<file path="config.mk">
export PLATFORM = asap7
export DESIGN_NAME = esn_sat_accum_frame
export DESIGN_NICKNAME = d
export VERILOG_FILES = /design/src/rtl/esn_sat_accum_frame.sv
export SDC_FILE = /design/constraint.sdc
export NUM_CORES = 1
export LEC_CHECK = 0
export ABC_AREA = 1
export BUFFER_PORTS_ARGS = -buffer_cell BUFx2_ASAP7_75t_R
export CAP_MARGIN = 20
export CORE_UTILIZATION = 57
export CORNER = BC
export DETAILED_ROUTE_END_ITERATION = 6
export GPL_ROUTABILITY_DRIVEN = 0
export HOLD_SLACK_MARGIN = 10.0
export PLACE_DENSITY = 0.9
export SLEW_MARGIN = 15
export SYNTH_ARGS = -nofsm -noshare
export SYNTH_HDL_FRONTEND = slang
export SYNTH_SLANG_ARGS = --single-unit
export TNS_END_PERCENT = 50
</file>
<file path="constraint.sdc">
# times in ps, capacitances in fF
create_clock -name iClk -period 290 [get_ports iClk]
set_input_delay 0 -clock iClk [delete_from_list [all_inputs] [get_ports iClk]]
set_output_delay 0 -clock iClk [all_outputs]
set_load 10 [all_outputs]
</file>
<file path="src/rtl/esn_sat_accum_frame.sv">
// Multi-channel saturating up/down accumulator that publishes per-frame channel sums.
// Optional feature: define ESN_SAT_ACCUM_LEAK_EN to carry a shifted sum into the next frame.
module esn_sat_accum_frame #(
   parameter int unsigned DATA_W     = 4,
   parameter int unsigned CH         = 2,
   parameter int unsigned STEP_W     = 2,
   parameter int unsigned FRAME_LEN  = 4,
   parameter int unsigned CNT_W      = $clog2(FRAME_LEN + 1),
   parameter int unsigned LEAK_SHIFT = 1
) (
   input  logic                     iClk,
   input  logic                     iRst_n,
   input  logic                     iClear,
   input  logic                     iValid,
   output logic                     oReady,
   input  logic [CH-1:0]            iBitU,
   input  logic [STEP_W-1:0]        iStep,
   output logic                     oValid,
   input  logic                     iReady,
   output logic [CH*DATA_W-1:0]     oSum,
   output logic [CH-1:0]            oSatFlag,
   output logic [CNT_W-1:0]         oTermCnt
);

   localparam int MaxVal = 2 ** (DATA_W - 1) - 1;
   localparam logic signed [DATA_W:0] MaxX = (DATA_W + 1)'(MaxVal);
   localparam logic signed [DATA_W:0] MinX = -MaxX;
   localparam logic [CNT_W-1:0] LastCnt = CNT_W'(FRAME_LEN - 1);

   typedef enum logic [0:0] {StAcc, StOut} state_e;

   state_e state_q, state_d;

   logic [CH-1:0][DATA_W-1:0] acc_q, acc_d;
   logic [CH-1:0][DATA_W-1:0] sum_q, sum_d;
   logic [CH-1:0][DATA_W-1:0] sum_nx;
   logic [CH-1:0][DATA_W-1:0] restart;
   logic [CH-1:0]             sat_q, sat_d;
   logic [CH-1:0]             sat_hi, sat_lo;
   logic [CNT_W-1:0]          cnt_q, cnt_d;
   logic                      valid_q, valid_d;
   logic                      accept;
   logic                      last_term;
   logic                      handshake;
   logic signed [DATA_W:0]    step_x;

   assign step_x    = $signed({{(DATA_W + 1 - STEP_W){1'b0}}, iStep});
   assign accept    = iValid && oReady;
   assign last_term = (cnt_q == LastCnt);
   assign handshake = (state_q == StOut) && iReady;

   // One guard bit keeps acc +/- step exact before clamping.
   for (genvar c = 0; c < CH; c++) begin : g_ch
      logic signed [DATA_W:0] ext;
      logic signed [DATA_W:0] raw;

      assign ext       = $signed({acc_q[c][DATA_W-1], acc_q[c]});
      assign raw       = iBitU[c] ? (ext + step_x) : (ext - step_x);
      assign sat_hi[c] = (raw > MaxX);
      assign sat_lo[c] = (raw < MinX);
      assign sum_nx[c] = sat_hi[c] ? MaxX[DATA_W-1:0] :
                         sat_lo[c] ? MinX[DATA_W-1:0] : raw[DATA_W-1:0];

`ifdef ESN_SAT_ACCUM_LEAK_EN
      assign restart[c] = $signed(sum_q[c]) >>> LEAK_SHIFT;
`else
      assign restart[c] = '0;
`endif
   end

   // State register
   always_ff @(posedge iClk or negedge iRst_n) begin
      if (!iRst_n) begin
         state_q <= StAcc;
      end else begin
         state_q <= state_d;
      end
   end

   // Next-state logic
   always_comb begin
      state_d = state_q;
      if (iClear) begin
         state_d = StAcc;
      end else begin
         unique case (state_q)
            StAcc: if (accept && last_term) state_d = StOut;
            StOut: if (iReady)              state_d = StAcc;
            default:                        state_d = StAcc;
         endcase
      end
   end

   // Output logic
   always_comb begin
      oReady = (state_q == StAcc);
   end

   always_comb begin
      acc_d   = acc_q;
      sum_d   = sum_q;
      sat_d   = sat_q;
      cnt_d   = cnt_q;
      valid_d = valid_q;
      if (iClear) begin
         acc_d   = '0;
         sat_d   = '0;
         cnt_d   = '0;
         valid_d = 1'b0;
      end else if (accept) begin
         acc_d = sum_nx;
         sat_d = sat_q | sat_hi | sat_lo;
         cnt_d = cnt_q + 1'b1;
         if (last_term) begin
            sum_d   = sum_nx;
            valid_d = 1'b1;
         end
      end else if (handshake) begin
         acc_d   = restart;
         sat_d   = '0;
         cnt_d   = '0;
         valid_d = 1'b0;
      end
   end

   always_ff @(posedge iClk or negedge iRst_n) begin
      if (!iRst_n) begin
         acc_q   <= '0;
         sum_q   <= '0;
         sat_q   <= '0;
         cnt_q   <= '0;
         valid_q <= 1'b0;
      end else begin
         acc_q   <= acc_d;
         sum_q   <= sum_d;
         sat_q   <= sat_d;
         cnt_q   <= cnt_d;
         valid_q <= valid_d;
      end
   end

   assign oSum     = sum_q;
   assign oSatFlag = sat_q;
   assign oTermCnt = cnt_q;
   assign oValid   = valid_q;

endmodule

</file>
# ---- After elaboration in Yosys (flattened, before gate mapping)
# Cells that the tools add are included.
dict set report word_totals {
  register_bits 23
}
dict set report classes {
  n_addsub 5
  n_lt_le_gt_ge 4
  eq_ne 2
  mux 23
  bitwise_logic 4
  n_reduce_logical 6
}
# op n
set op_table {}
lappend op_table {{$mux W8} 3}
lappend op_table {{$mux W4} 4}
lappend op_table {{$add A4 B3 Y5} 2}
lappend op_table {{$gt A5 B4 Y1 const B} 2}
lappend op_table {{$lt A5 B4 Y1 const B} 2}
lappend op_table {{$mux W5} 2}
lappend op_table {{$sub A4 B3 Y5} 2}
lappend op_table {{$mux W3} 3}
lappend op_table {{$mux W1} 7}
lappend op_table {{$mux W2} 3}
lappend op_table {{$or A2 B2 Y2} 2}
lappend op_table {{$add A3 B1 Y3 const B} 1}
lappend op_table {{$eq A3 B2 Y1 const B} 1}
lappend op_table {{$logic_and A1 B1 Y1} 3}
lappend op_table {{$ne A3 B2 Y1 const B} 1}
lappend op_table {{$reduce_and A3 Y1} 1}
lappend op_table {{$reduce_bool A3 Y1} 1}
lappend op_table {{$not A1 Y1} 2}
lappend op_table {{$pmux W1 S2} 1}
lappend op_table {{$reduce_and A2 Y1} 1}

# ---- Longest topological paths before layout
# Gate-level depths: netlist (run 1).
dict set report logic_depth {
  word_depth 7
  mapped_depth 11
  depth_no_buf 10
}

# ---- Least setup slack after synthesis (run 1)
# OpenSTA, ideal clock, no wires.
dict set report synth_path {
  path_kind {input-to-reg}
  startpoint {input port iStep[0]}
  endpoint {register acc_q[4] (netlist name)}
  t_arrival_ps 222.1
  required_time_ps 274.6
  setup_slack_ps 52.5
  cell_stages 10
  cell_sequence {BUFx6f -> XOR2x2 -> NOR2x1 -> AO21x2 -> MAJx2 -> MAJx2 -> FAx1 -> AND2x2 -> NOR3x1 -> OAI21x1}
}
dict set report synth_via {
  elab_chain_cells 7
}
# element line
set synth_rtl {}
lappend synth_rtl {{start: declaration} 17} ;# input logic [STEP_W-1:0] iStep,
lappend synth_rtl {{$sub A4 B3 Y5 or $add A4 B3 Y5 (tied branches)} 58} ;# assign raw = iBitU[c] ? (ext + step_x) : (ext - step_x);
lappend synth_rtl {{$mux W5 *} 58}
lappend synth_rtl {{$lt A5 B4 Y1} 60} ;# assign sat_lo[c] = (raw < MinX);
lappend synth_rtl {{$mux W4} 62} ;# sat_lo[c] ? MinX[DATA_W-1:0] : raw[DATA_W-1:0];
lappend synth_rtl {{$mux W4 *} 61} ;# assign sum_nx[c] = sat_hi[c] ? MaxX[DATA_W-1:0] :
lappend synth_rtl {{$mux W8 *} 110} ;# end else if (accept) begin
lappend synth_rtl {{$mux W8 *} 105} ;# if (iClear) begin
lappend synth_rtl {{end signal: assignment} 128} ;# acc_q <= '0;
lappend synth_rtl {{end signal: assignment} 134} ;# acc_q <= acc_d;
lappend synth_rtl {{end: declaration} 34} ;# logic [CH-1:0][DATA_W-1:0] acc_q, acc_d;
# Mark *: on every way between the ends. The rest lies on a longest branch, timed or not.
# A chain may end at the register's enable or synchronous reset.

# ---- Final worst setup path (run 1)
dict set report layout_path {
  startpoint {register acc_q[4] (netlist name)}
  endpoint {register acc_q[4] (netlist name)}
}
dict set report layout_via {
  elab_chain_cells 7
}
# element line
set layout_rtl {}
lappend layout_rtl {{$sub A4 B3 Y5 or $add A4 B3 Y5 (tied branches)} 58}
lappend layout_rtl {{$mux W5 *} 58}
lappend layout_rtl {{$lt A5 B4 Y1} 60}
lappend layout_rtl {{$mux W4} 62}
lappend layout_rtl {{$mux W4 *} 61}
lappend layout_rtl {{$mux W8 *} 110}
lappend layout_rtl {{$mux W8 *} 105}
# Marks and branches as above.

==> results_tabular.tex, run 1 <==
\begin{tabular}{lr}
\hline
Metric & Value \\
\hline
\multicolumn{2}{l}{\textbf{Critical path}} \\
\quad CP Data Arrival Time & $\sim$280 ps \\
\quad Cell breakdown of the critical path & INVx1, NAND2x1, MAJx2, MAJx2, FAx1, AOI21x1, NOR3x1, OAI21x1 \\
\quad Critical path buffer and inverter count & 1 \\
\quad Cell type of the slowest stage on the worst timing path & FAx1\_ASAP7\_75t\_R \\
\quad Worst path required time & 315 ps \\
\quad Critical-path maximum fanout & 4 \\
\quad Worst Setup Start Kind & flop \\
\quad Delay of the slowest critical-path stage & 67 ps \\
\quad Most frequent cell on the critical path & MAJx2\_ASAP7\_75t\_R \\
\quad Cell type group with the largest total delay on the critical path & adder cells \\
\quad Capturing element type of the critical path & flop \\
\quad WS Path Type & reg2reg \\
\multicolumn{2}{l}{\textbf{Job}} \\
\quad Max-cap check violation count & 0 \\
\multicolumn{2}{l}{\textbf{Clock network}} \\
\quad Clock latency at the later pin of the worst-skew pair & approximately 37 ps \\
\quad Max Buffers Root-to-Sink & 2 \\
\quad Number of hold buffers added after CTS & 13 \\
\quad TritonCTS clock tree & done \\
\quad CTS H-tree depth & 1 \\
\quad Root Buffer Master & BUFx2\_ASAP7\_75t\_R \\
\quad Clock-pin slew reported for the worst setup and hold paths after clock tree synthesis & just under 30 ps \\
\quad Post-CTS resize count & 0 \\
\quad Clock Sink Count & 23 \\
\quad Clock buffers created by TritonCTS & 3 \\
\quad Buffers inserted during post-CTS setup optimization & 0 \\
\multicolumn{2}{l}{\textbf{Logic synthesis}} \\
\quad Warnings, synthesis & 1 \\
\quad Share of the yosys chip area belonging to registers & 41.3\% \\
\quad Post-Syn Instances & about 160 \\
\quad Top cells by area, synth & DFFASRHQNx1\_ASAP7\_75t\_R (41\%), INVx1\_ASAP7\_75t\_R (7.7\%), AOI21x1\_ASAP7\_75t\_R (6.6\%) \\
\quad Top cells by instance count after synthesis & INVx1\_ASAP7\_75t\_R (37), DFFASRHQNx1\_ASAP7\_75t\_R (23), NOR2x1\_ASAP7\_75t\_R (13) \\
\quad Most common cell in the synthesized netlist & INVx1\_ASAP7\_75t\_R \\
\quad Combined area of all synthesized cells & 21.1 sq um \\
\quad Mapped Avg Cell Area & $\sim$0.14 sq um \\
\quad Cell taking the most area after synthesis & DFFASRHQNx1\_ASAP7\_75t\_R \\
\quad Top\_reg\_cell synth & DFFASRHQNx1\_ASAP7\_75t\_R \\
\quad Flip-flop and latch count after synthesis & 23 \\
\quad Fraction of synthesized cell area taken by the top area cell type & 41.3\% \\
\quad Post-synthesis cell type count & 26 \\
\quad FFs w/ async S/R, synth & between 90\% and 100\% \\
\multicolumn{2}{l}{\textbf{Global routing}} \\
\quad Global-route wire length before repair & $\sim$670 um \\
\quad Via count of the first global-routing pass & 1495 \\
\quad Total routing usage reported by global routing & about 8.0\% \\
\quad Overflow left after global routing & 0 \\
\quad Largest net degree at the start of global routing & 24 \\
\multicolumn{2}{l}{\textbf{Detailed routing}} \\
\quad Total number of vias & 1509 \\
\quad DRT Pass-1 Iters & 2 \\
\quad DRT M2 WL & 121 um \\
\quad Number of vias per cell after detailed routing & 5.85 \\
\quad Number of design rule violations left after detail routing & 0 \\
\quad M4 Routed Length & 37 um \\
\quad ANT nets after route & 0 \\
\quad Sum of M3 wire segment lengths after detailed routing & roughly 220 um \\
\quad Per-cell routed wire length & 1.52 um \\
\quad Number of violations reported at the end of detailed-routing iteration 0 & 41 \\
\quad Routed wire length & 391 um \\
\multicolumn{2}{l}{\textbf{Layout}} \\
\quad Layout-stage area growth over the synthesis result & 23.5\% \\
\quad ANT cells & 0 \\
\quad Share of final-layout standard cells stronger than drive strength 1 & 28.5\% \\
\quad Number of nets in the final layout & 228 \\
\quad Fill cell count & 170 \\
\multicolumn{2}{l}{\textbf{STA}} \\
\quad Final Hold Fails & 0 \\
\quad Worst rel slew slack & 73.4\% \\
\quad Fraction of the cycle the final worst path needs & between 80\% and 90\% \\
\quad Worst clock skew on the final layout & 4.00 ps \\
\quad Setup violations, final & 0 \\
\quad Worst Max-Slew Pin Slew & 85.0 ps \\
\quad Top achievable clock speed & between 3000 and 4000 MHz \\
\quad RSZ-0062 raised after global routing & false \\
\quad Final critical-path required period & 256 ps \\
\quad Fin Setup TNS & 0 ps \\
\quad Count of pins over their slew limit & 0 \\
\multicolumn{2}{l}{\textbf{Placed design}} \\
\quad IO buf count & 23 \\
\quad Final HPWL DP & $\sim$300 um \\
\multicolumn{2}{l}{\textbf{Die}} \\
\quad Number of primary I/O pins & 24 \\
\quad Area of the die & 65.4 sq um \\
\quad Width of the chip & just over 8 um \\
\quad Core ar. & 35.9 sq um \\
\quad Initial cell density of the core & 58.8\% \\
\quad DIE HEIGHT & 8.09 um \\
\quad \# rows & 22 \\
\multicolumn{2}{l}{\textbf{Power and ir drop}} \\
\quad P per Cell Area & around 21000 nW/um\^{}2 \\
\quad Leakage Power & 0.0122 uW \\
\quad Power Total & 555 uW \\
\quad IR Drop Worst-Case VDD & 5880 uV \\
\multicolumn{2}{l}{\textbf{Outcome}} \\
\quad Status & finished clean \\
\multicolumn{2}{l}{\textbf{Worst hold path}} \\
\quad Worst hold path class & in2reg \\
\hline
\end{tabular}
## registers in the layout, indices dropped and copies added, names as in the netlist
signal,cells
state_q,1
oTermCnt,3
oSum,8
oSatFlag,2
acc_q,8
oValid,1
## cell usage in the layout, fill, tap and decap left out
| master | count |
|---|---|
| XOR2x2_ASAP7_75t_R | 1 |
| OAI22x1_ASAP7_75t_R | 2 |
| OA21x2_ASAP7_75t_R | 1 |
| AND2x2_ASAP7_75t_R | 3 |
| AOI21x1_ASAP7_75t_R | 12 |
| AO21x1_ASAP7_75t_R | 8 |
| NOR3x1_ASAP7_75t_R | 2 |
| DFFASRHQNx1_ASAP7_75t_R | 23 |
| BUFx12_ASAP7_75t_R | 1 |
| BUFx2_ASAP7_75t_R | 39 |
| NOR2x1_ASAP7_75t_R | 13 |
| TIEHIx1_ASAP7_75t_R | 23 |
| AO32x1_ASAP7_75t_R | 1 |
| XOR2x1_ASAP7_75t_R | 2 |
| INVx4_ASAP7_75t_R | 1 |
| AO22x1_ASAP7_75t_R | 4 |
| MAJx2_ASAP7_75t_R | 8 |
| AND3x1_ASAP7_75t_R | 3 |
| XNOR2x2_ASAP7_75t_R | 2 |
| OR2x2_ASAP7_75t_R | 2 |
| AO21x2_ASAP7_75t_R | 2 |
| OAI21x1_ASAP7_75t_R | 10 |
| NAND2x1_ASAP7_75t_R | 9 |
| INVx1_ASAP7_75t_R | 37 |
| FAx1_ASAP7_75t_R | 4 |
| AND2x4_ASAP7_75t_R | 1 |
## where the power goes
part           switching, uW  internal, uW
combinational            212           103
clock                   37.1          37.5
sequential              21.5           144
total                    271           284
## logic make-up (layout without fill, tap and decap cells)
family	after synthesis	in the layout	share of synthesized area, %
adders and majority gates	12	12	8.83
buffers and inverters	41	78	9.80
xor gates and xnor gates	5	5	3.93
other	1	23	0.207
AOI/OAI and AO/OA	40	40	21.3
DFF	23	23	41.3
and+or+nand+nor	33	33	14.6
## layer usage
metal | global-route usage, % | vias to the layer above | part of all wire [%]
M1 | - | 567 | -
M2 | 15.8 | 825 | 31
M3 | 18.3 | 98 | 55
M4 | 2.00 | 19 | 9.5
M5 | 2.56 | 0 | 3.6
M6 | 0 | 0 | 0
M7 | 0 | - | 0
## cell type report
cell class | count | area, sq um | area share (%)
Inverter | 38 | 1.71 | 6.54
Multi-Input combinational cell | 90 | 10.3 | 39.5
Sequential cell | 23 | 8.72 | 33.4
Clock buffer | 4 | 0.452 | 1.73
Tap cell | 44 | 1.28 | 4.92
Timing Repair Buffer | 36 | 2.62 | 10.1
Tie cell | 23 | 1.01 | 3.86
## worst paths after layout
kind                                    startpoint  cells past startpoint                       to  slack [ps]
min                                         iValid                      5     acc_q[6]$_DFFE_PN0P_          14
min reg2reg                oSatFlag[1]$_DFFE_PN0P_                      1  oSatFlag[1]$_DFFE_PN0P_          39
max in group asynchronous                   iRst_n                      5      oSum[0]$_DFFE_PN0P_         256
max                           acc_q[4]$_DFFE_PN0P_                      8     acc_q[4]$_DFFE_PN0P_          34
min in group asynchronous                   iRst_n                      5      oSum[7]$_DFFE_PN0P_          15
max reg2reg                   acc_q[4]$_DFFE_PN0P_                      8     acc_q[4]$_DFFE_PN0P_          34
## per-stage QoR
step | hold slack, ps | utilization [%] | instance area, sq um | instances | setup WS (ps)
global route | 12.6 | 72.6 | 26.1 | 258 | 27.0
CTS | 12.1 | 72.6 | 26.1 | 258 | 35.7
detailed placement | 11.7 | 68.7 | 24.7 | 241 | 26.6
finish | 14.5 | 72.6 | 26.1 | 258 | 34.2
global placement | 11.3 | 68.7 | 24.7 | 241 | 33.0
floorplan | -16.9 | - | 22.1 | 177 | 52.5
## worst reg2reg max path, stage by stage (launching register included)
cell                     delay [ps]
DFFASRHQNx1_ASAP7_75t_R          50
INVx1_ASAP7_75t_R                16
NAND2x1_ASAP7_75t_R              14
MAJx2_ASAP7_75t_R                23
MAJx2_ASAP7_75t_R                21
FAx1_ASAP7_75t_R                 67
AOI21x1_ASAP7_75t_R              25
NOR3x1_ASAP7_75t_R               19
OAI21x1_ASAP7_75t_R              11
Note: power is estimated with default switching activity, not from simulation.
==> run 2, diff against run 1 <==
--- a/config.mk
+++ b/config.mk
@@ -5,7 +5,6 @@
 export SDC_FILE = /design/constraint.sdc
 export NUM_CORES = 1
 export LEC_CHECK = 0
-export ABC_AREA = 1
 export BUFFER_PORTS_ARGS = -buffer_cell BUFx2_ASAP7_75t_R
 export CAP_MARGIN = 20
 export CORE_UTILIZATION = 57
==> results_tabular.tex, run 2 <==
\begin{tabular}{lr}
\hline
Metric & Value \\
\hline
\multicolumn{2}{l}{\textbf{Detailed routing}} \\
\quad DRT M2 WL & roughly 120 um \\
\quad ANT nets after route & 0 \\
\quad DRT Pass-1 Iters & 3 \\
\quad Routed wire length & 363 um \\
\quad M4 Routed Length & 32 um \\
\quad Number of violations reported at the end of detailed-routing iteration 0 & 54 \\
\quad Total number of vias & 1476 \\
\quad Per-cell routed wire length & 1.43 um \\
\quad Number of vias per cell after detailed routing & 5.81 \\
\quad Number of design rule violations left after detail routing & 0 \\
\quad Sum of M3 wire segment lengths after detailed routing & 190 um \\
\multicolumn{2}{l}{\textbf{Layout}} \\
\quad Highest-count cells in the layout ignoring fill and taps & BUFx2\_ASAP7\_75t\_R (42), INVx1\_ASAP7\_75t\_R (30), DFFASRHQNx1\_ASAP7\_75t\_R (23), TIEHIx1\_ASAP7\_75t\_R (23), NAND2x1\_ASAP7\_75t\_R (17) \\
\quad Register Area & 8.72 sq um \\
\quad ANT cells & 0 \\
\quad Post-layout util & between 70\% and 80\% \\
\quad Share of final-layout standard cells stronger than drive strength 1 & 37.1\% \\
\quad Number of nets in the final layout & around 220 \\
\quad Layout-stage area growth over the synthesis result & 22.5\% \\
\quad Most common library cell in the layout ignoring fill and taps & BUFx2\_ASAP7\_75t\_R \\
\quad Fill cell count & 176 \\
\quad Area of combinational cells with multiple inputs & 10.1 sq um \\
\multicolumn{2}{l}{\textbf{Logic synthesis}} \\
\quad FFs w/ async S/R, synth & 100\% \\
\quad Top cells by instance count after synthesis & INVx1\_ASAP7\_75t\_R (30), DFFASRHQNx1\_ASAP7\_75t\_R (23), NAND2x1\_ASAP7\_75t\_R (17) \\
\quad Mapped Avg Cell Area & 0.139 sq um \\
\quad Fraction of synthesized cell area taken by the top area cell type & a little over two fifths \\
\quad Flip-flop and latch count after synthesis & 23 \\
\quad Combined area of all synthesized cells & 20.9 sq um \\
\quad Top cells by area, synth & DFFASRHQNx1\_ASAP7\_75t\_R (42\%), NAND2x1\_ASAP7\_75t\_R (7.1\%), INVx1\_ASAP7\_75t\_R (6.3\%) \\
\quad Post-Syn Instances & 150 \\
\quad Post-synthesis cell type count & 27 \\
\quad Share of the yosys chip area belonging to registers & 41.7\% \\
\quad Most common cell in the synthesized netlist & INVx1\_ASAP7\_75t\_R \\
\quad Top\_reg\_cell synth & DFFASRHQNx1\_ASAP7\_75t\_R \\
\quad Cell taking the most area after synthesis & DFFASRHQNx1\_ASAP7\_75t\_R \\
\quad Warnings, synthesis & 1 \\
\multicolumn{2}{l}{\textbf{STA}} \\
\quad Worst Max-Slew Pin Slew & 130 ps \\
\quad Fin Setup TNS & 0 ps \\
\quad Final Hold Fails & 0 \\
\quad Fraction of the cycle the final worst path needs & between 90\% and 100\% \\
\quad Worst rel slew slack & about 59\% \\
\quad Worst clock skew on the final layout & 2.98 ps \\
\quad Final critical-path required period & 264 ps \\
\quad Setup violations, final & 0 \\
\quad Count of pins over their slew limit & 0 \\
\quad RSZ-0062 raised after global routing & false \\
\quad Top achievable clock speed & 3780 MHz \\
\multicolumn{2}{l}{\textbf{Die}} \\
\quad Area of the die & 64.9 sq um \\
\quad Number of primary I/O pins & 24 \\
\quad DIE HEIGHT & 8.06 um \\
\quad Core ar. & 35.6 sq um \\
\quad Initial cell density of the core & between 50\% and 60\% \\
\quad \# rows & 22 \\
\quad Width of the chip & 8.06 um \\
\multicolumn{2}{l}{\textbf{Critical path}} \\
\quad Most frequent cell on the critical path & MAJx2\_ASAP7\_75t\_R \\
\quad Delay of the slowest critical-path stage & roughly 53 ps \\
\quad Capturing element type of the critical path & flop \\
\quad Critical-path maximum fanout & 4 \\
\quad Cell breakdown of the critical path & INVx1, NAND2x1, MAJx2, MAJx2, FAx1, BUFx3, OR2x2, AND3x1, AO21x1, OR3x1 \\
\quad CP Data Arrival Time & roughly 300 ps \\
\quad WS Path Type & reg2reg \\
\quad Cell type of the slowest stage on the worst timing path & DFFASRHQNx1\_ASAP7\_75t\_R \\
\quad Worst path required time & approximately 330 ps \\
\quad Worst Setup Start Kind & flop \\
\multicolumn{2}{l}{\textbf{Clock network}} \\
\quad Root Buffer Master & BUFx2\_ASAP7\_75t\_R \\
\quad TritonCTS clock tree & done \\
\quad Clock latency at the later pin of the worst-skew pair & 36 ps \\
\quad Clock Sink Count & 23 \\
\quad Post-CTS resize count & 0 \\
\quad Clock-pin slew reported for the worst setup and hold paths after clock tree synthesis & 27 ps \\
\quad Max Buffers Root-to-Sink & 2 \\
\quad CTS H-tree depth & 1 \\
\quad Clock buffers created by TritonCTS & 3 \\
\multicolumn{2}{l}{\textbf{Global routing}} \\
\quad Total routing usage reported by global routing & about 7.3\% \\
\quad Global-route wire length before repair & 627 um \\
\quad Largest net degree at the start of global routing & 24 \\
\quad Overflow left after global routing & 0 \\
\quad Via count of the first global-routing pass & between 1000 and 1500 \\
\multicolumn{2}{l}{\textbf{Power and ir drop}} \\
\quad Internal portion of total power & $\sim$220 uW \\
\quad Switching share of total power & 43.1\% \\
\quad Portion of total power attributed to the clock network & 13.8\% \\
\quad Leakage Power & 0.0139 uW \\
\quad Sequential share of power & between 30\% and 40\% \\
\quad Switching Power & 169 uW \\
\quad IR Drop Worst-Case VDD & 3720 uV \\
\quad P per Cell Area & 15300 nW/um\^{}2 \\
\quad Share of power burned in combinational logic & between 50\% and 60\% \\
\multicolumn{2}{l}{\textbf{Outcome}} \\
\quad Status & finished clean \\
\multicolumn{2}{l}{\textbf{Placed design}} \\
\quad Final HPWL DP & 274 um \\
\quad IO buf count & 23 \\
\multicolumn{2}{l}{\textbf{Job}} \\
\quad Max-cap check violation count & 0 \\
\multicolumn{2}{l}{\textbf{Worst hold path}} \\
\quad Worst hold path class & in2reg \\
\hline
\end{tabular}
-- run 2: worst max-delay path: cells and delay by family, from the launching register on --
family / cells / cell delay (ps)
flops: 1 / 53
fa+ha+maj: 3 / 91
buf+inv: 2 / 35
compound gates: 1 / 16
simple gates: 4 / 68
-- run 2: logic make-up (layout without fill, tap and decap cells) --
family / count (synthesis) / in the layout / synth area share (%)
compound gates: 30 / 30 / 16.0
buf+inv: 36 / 74 / 9.97
flops: 23 / 23 / 41.7
fa+ha+maj: 12 / 12 / 8.93
xor+xnor: 7 / 7 / 5.37
simple gates: 41 / 41 / 17.9
other cells: 1 / 23 / 0.209
-- run 2: metal layers --
metal	vias up	global-route usage, %	share of wire (%)
M7	-	0	0
M6	0	0	0
M5	0	2.97	4.4
M4	17	1.70	8.8
M3	98	15.6	52
M2	790	15.2	34
M1	571	-	-
-- run 2: power by group through the flow --
stage	Clock [uW]	Sequential, uW	Combinational [uW]
finish	54.0	132	207
global route	56.2	133	214
CTS	53.9	132	204
detailed placement	0	135	200
global placement	0	135	196
floorplan	0	133	170
-- run 2: what timing repair did --
action,CTS,global route
setup buffers,0,1
setup endpoints to repair,0,2
hold endpoints to repair,39,0
hold buffers,15,0
-- run 2: path summary, 6_finish.rpt --
kind	start	end	slack, ps	cells after the start
max in group asynchronous	iRst_n	acc_q[7]$_DFFE_PN0P_	255	5
hold reg to reg	oSum[0]$_DFFE_PN0P_	oSum[0]$_DFFE_PN0P_	39	1
min in group asynchronous	iRst_n	oSum[2]$_DFFE_PN0P_	16	5
setup reg to reg	acc_q[0]$_DFFE_PN0P_	acc_q[0]$_DFFE_PN0P_	26	10
hold / removal	iClear	oTermCnt[1]$_DFFE_PN0P_	13	5
setup / recovery	acc_q[0]$_DFFE_PN0P_	acc_q[0]$_DFFE_PN0P_	26	10
-- run 2: cell type report --
| type | count | area share, % |
|---|---|---|
| clock buffers | 4 | 1.14 |
| inverters | 30 | 5.12 |
| multi-input cells | 90 | 39.3 |
| flip-flops and latches | 23 | 34.0 |
| well taps | 44 | 5.01 |
| tie cells | 23 | 3.93 |
| repair buffers | 40 | 11.5 |
-- run 2: stage by stage --
step / hold WS [ps] / worst slack, ps / total power [uW] / instances / cell area [sq um]
detailed placement: 12.4 / 8.60 / 335 / 234 / 24.1
CTS: 12.3 / 5.41 / 390 / 253 / 25.5
finish: 12.9 / 25.7 / 393 / 254 / 25.6
floorplan: -16.9 / 28.5 / 304 / 172 / 21.9
global route: 12.5 / 19.4 / 404 / 254 / 25.6
global placement: 12.5 / 17.0 / 331 / 234 / 24.1
==> run 3, diff against run 2 <==
--- a/config.mk
+++ b/config.mk
@@ -7,12 +7,14 @@
 export LEC_CHECK = 0
 export BUFFER_PORTS_ARGS = -buffer_cell BUFx2_ASAP7_75t_R
 export CAP_MARGIN = 20
-export CORE_UTILIZATION = 57
+export CELL_PAD_IN_SITES_DETAIL_PLACEMENT = 1
+export CELL_PAD_IN_SITES_GLOBAL_PLACEMENT = 1
+export CORE_UTILIZATION = 45
 export CORNER = BC
 export DETAILED_ROUTE_END_ITERATION = 6
 export GPL_ROUTABILITY_DRIVEN = 0
 export HOLD_SLACK_MARGIN = 10.0
-export PLACE_DENSITY = 0.9
+export PLACE_DENSITY = 0.89
 export SLEW_MARGIN = 15
 export SYNTH_ARGS = -nofsm -noshare
 export SYNTH_HDL_FRONTEND = slang
==> results_tabular.tex, run 3 (same netlist as run 2, synthesis figures left out) <==
\begin{tabular}{lr}
\hline
Metric & Value \\
\hline
\multicolumn{2}{l}{\textbf{STA}} \\
\quad Worst path setup slack after routing & 11.6 ps \\
\quad Worst clock skew on the final layout & 3.28 ps \\
\quad Fraction of the cycle the final worst path needs & about 96\% \\
\quad Count of pins over their slew limit & 0 \\
\quad Final critical-path required period & roughly 280 ps \\
\quad Fin Setup TNS & 0 ps \\
\quad Setup violations, final & 0 \\
\quad Worst rel slew slack & 76.2\% \\
\quad Worst Max-Slew Pin Slew & 76.2 ps \\
\quad Final Hold Fails & 0 \\
\quad Top achievable clock speed & 3590 MHz \\
\quad RSZ-0062 raised after global routing & false \\
\multicolumn{2}{l}{\textbf{Die}} \\
\quad Initial cell density of the core & 47.8\% \\
\quad Width of the chip & 8.82 um \\
\quad \# rows & 24 \\
\quad DIE HEIGHT & 8.82 um \\
\quad Number of primary I/O pins & 24 \\
\quad Core ar. & 43.7 sq um \\
\quad Area of the die & 77.7 sq um \\
\multicolumn{2}{l}{\textbf{Global routing}} \\
\quad Global-route wire length before repair & $\sim$710 um \\
\quad Largest net degree at the start of global routing & 24 \\
\quad Via count of the first global-routing pass & 1521 \\
\quad Overflow left after global routing & 0 \\
\quad Total routing usage reported by global routing & 7.28\% \\
\multicolumn{2}{l}{\textbf{Layout}} \\
\quad Layout Cells excl Fill & 260 \\
\quad Most common library cell in the layout ignoring fill and taps & BUFx2\_ASAP7\_75t\_R \\
\quad Number of nets in the final layout & approximately 230 \\
\quad ANT cells & 0 \\
\quad Share of final-layout standard cells stronger than drive strength 1 & 37.7\% \\
\quad Highest-count cells in the layout ignoring fill and taps & BUFx2\_ASAP7\_75t\_R (41), INVx1\_ASAP7\_75t\_R (30), DFFASRHQNx1\_ASAP7\_75t\_R (23), TIEHIx1\_ASAP7\_75t\_R (23), NAND2x1\_ASAP7\_75t\_R (17) \\
\quad Final design instance area without fill & 25.9 sq um \\
\quad Layout-stage area growth over the synthesis result & 24.0\% \\
\multicolumn{2}{l}{\textbf{Clock network}} \\
\quad Clock buffers created by TritonCTS & 3 \\
\quad Clock-pin slew reported for the worst setup and hold paths after clock tree synthesis & 29 ps \\
\quad Clock Sink Count & 23 \\
\quad CTS H-tree depth & 1 \\
\quad Root Buffer Master & BUFx2\_ASAP7\_75t\_R \\
\quad TritonCTS clock tree & done \\
\quad Clock latency at the later pin of the worst-skew pair & 37 ps \\
\quad Max Buffers Root-to-Sink & 2 \\
\multicolumn{2}{l}{\textbf{Critical path}} \\
\quad Critical-path maximum fanout & 4 \\
\quad Worst path required time & 317 ps \\
\quad Origin of the critical flop-to-flop path & acc\_q[0]\$\_DFFE\_PN0P\_ \\
\quad Worst reg2reg setup slack & 12 ps \\
\quad Capturing element type of the critical path & flop \\
\quad Endpoint of the worst register-to-register path & acc\_q[0]\$\_DFFE\_PN0P\_ \\
\quad WS Path Type & reg2reg \\
\quad Length in cells of the worst reg-to-reg path & 9 \\
\quad Worst Setup Start Kind & flop \\
\quad CP Data Arrival Time & 305 ps \\
\multicolumn{2}{l}{\textbf{Outcome}} \\
\quad Status & finished clean \\
\multicolumn{2}{l}{\textbf{Worst hold path}} \\
\quad Hold Crit Start & iBitU[0] \\
\quad Worst hold path class & in2reg \\
\quad Depth of the worst hold-timing path & 6 \\
\quad Endpoint of the worst hold-timing path & oSum[0]\$\_DFFE\_PN0P\_ \\
\multicolumn{2}{l}{\textbf{Detailed routing}} \\
\quad Number of design rule violations left after detail routing & 0 \\
\quad Routed wire length & 440 um \\
\quad Number of vias per cell after detailed routing & $\sim$6 \\
\quad Total number of vias & about 1600 \\
\quad DRT Pass-1 Iters & 3 \\
\quad ANT nets after route & 0 \\
\quad Per-cell routed wire length & $\sim$1.7 um \\
\quad Number of violations reported at the end of detailed-routing iteration 0 & 24 \\
\multicolumn{2}{l}{\textbf{Placed design}} \\
\quad Placed instance count & 239 \\
\quad IO buf count & 23 \\
\quad Final HPWL DP & 315 um \\
\quad Post-Place Setup Slack & 9.18 ps \\
\quad Placement-stage cell area & 24.3 sq um \\
\multicolumn{2}{l}{\textbf{Power and ir drop}} \\
\quad P per Cell Area & 15500 nW/um\^{}2 \\
\quad IR Drop Worst-Case VDD & 2690 uV \\
\quad Leakage Power & $\sim$0.014 uW \\
\multicolumn{2}{l}{\textbf{Job}} \\
\quad Max-cap check violation count & 0 \\
\hline
\end{tabular}
==> run 3: cell count changes in the layout (fill, tap and decap cells not counted) <==
cell	change
BUFx3_ASAP7_75t_R	+3
BUFx2_ASAP7_75t_R	-1
==> run 3: power by group <==
part           switching (uW)  internal, uW  total, uW
clock                    37.7          18.6       56.3
sequential               14.6           117        132
combinational             123          89.5        213
total                     176           225        401
==> run 3: what timing repair did <==
action                     4_1_cts  5_1_grt
hold endpoints to repair        39        0
setup buffers                    0        3
resized for setup                0        0
hold buffers                    14        0
setup endpoints to repair        0        1
==> run 3: metrics by stage <==
stage / util, % / power, uW / hold WS, ps
6_report: 59.3 / 401 / 13.6
5_1_grt: 59.3 / 413 / 14.4
4_1_cts: 58.7 / 393 / 13.5
3_5_place_dp: 55.7 / 335 / 13.1
3_3_place_gp: 55.7 / 330 / 10.4
2_1_floorplan: - / 304 / -16.9
==> run 3: worst max path at each step <==
stage / from / to
floorplan: acc_q[4]$_DFFE_PN0P_ / acc_q[4]$_DFFE_PN0P_
global placement: acc_q[4]$_DFFE_PN0P_ / acc_q[4]$_DFFE_PN0P_
detailed placement: acc_q[4]$_DFFE_PN0P_ / acc_q[4]$_DFFE_PN0P_
CTS: acc_q[4]$_DFFE_PN0P_ / acc_q[4]$_DFFE_PN0P_
global route: acc_q[0]$_DFFE_PN0P_ / acc_q[0]$_DFFE_PN0P_
finish: acc_q[0]$_DFFE_PN0P_ / acc_q[0]$_DFFE_PN0P_
==> run 3: final cells by class <==
cell class | count | area (sq um)
repair buffers | 42 | 3.13
clock buffers | 4 | 0.292
flip-flops and latches | 23 | 8.72
tie cells | 23 | 1.01
well taps | 48 | 1.40
fillers | 342 | 17.8
inverters | 30 | 1.31
multi-input cells | 90 | 10.1
==> run 3: worst max-delay path: stages, from the launching register on <==
cell and delay, ps:
DFFASRHQNx1_ASAP7_75t_R 53, INVx1_ASAP7_75t_R 15, NAND2x1_ASAP7_75t_R 13, MAJx2_ASAP7_75t_R 25, MAJx2_ASAP7_75t_R 21, FAx1_ASAP7_75t_R 61
NAND2x1_ASAP7_75t_R 31, AND3x1_ASAP7_75t_R 22, AO21x1_ASAP7_75t_R 14, OR3x1_ASAP7_75t_R 13
==> run 3: metal layers <==
layer / vias to the layer above / routed length (um) / GRT usage [%]
M3: 83 / 239 / 16.1
M4: 24 / 32 / 1.76
M7: - / 0 / 0
M2: 879 / 153 / 15.0
M1: 575 / - / -
M6: 0 / 0 / 0
M5: 0 / 15 / 2.23
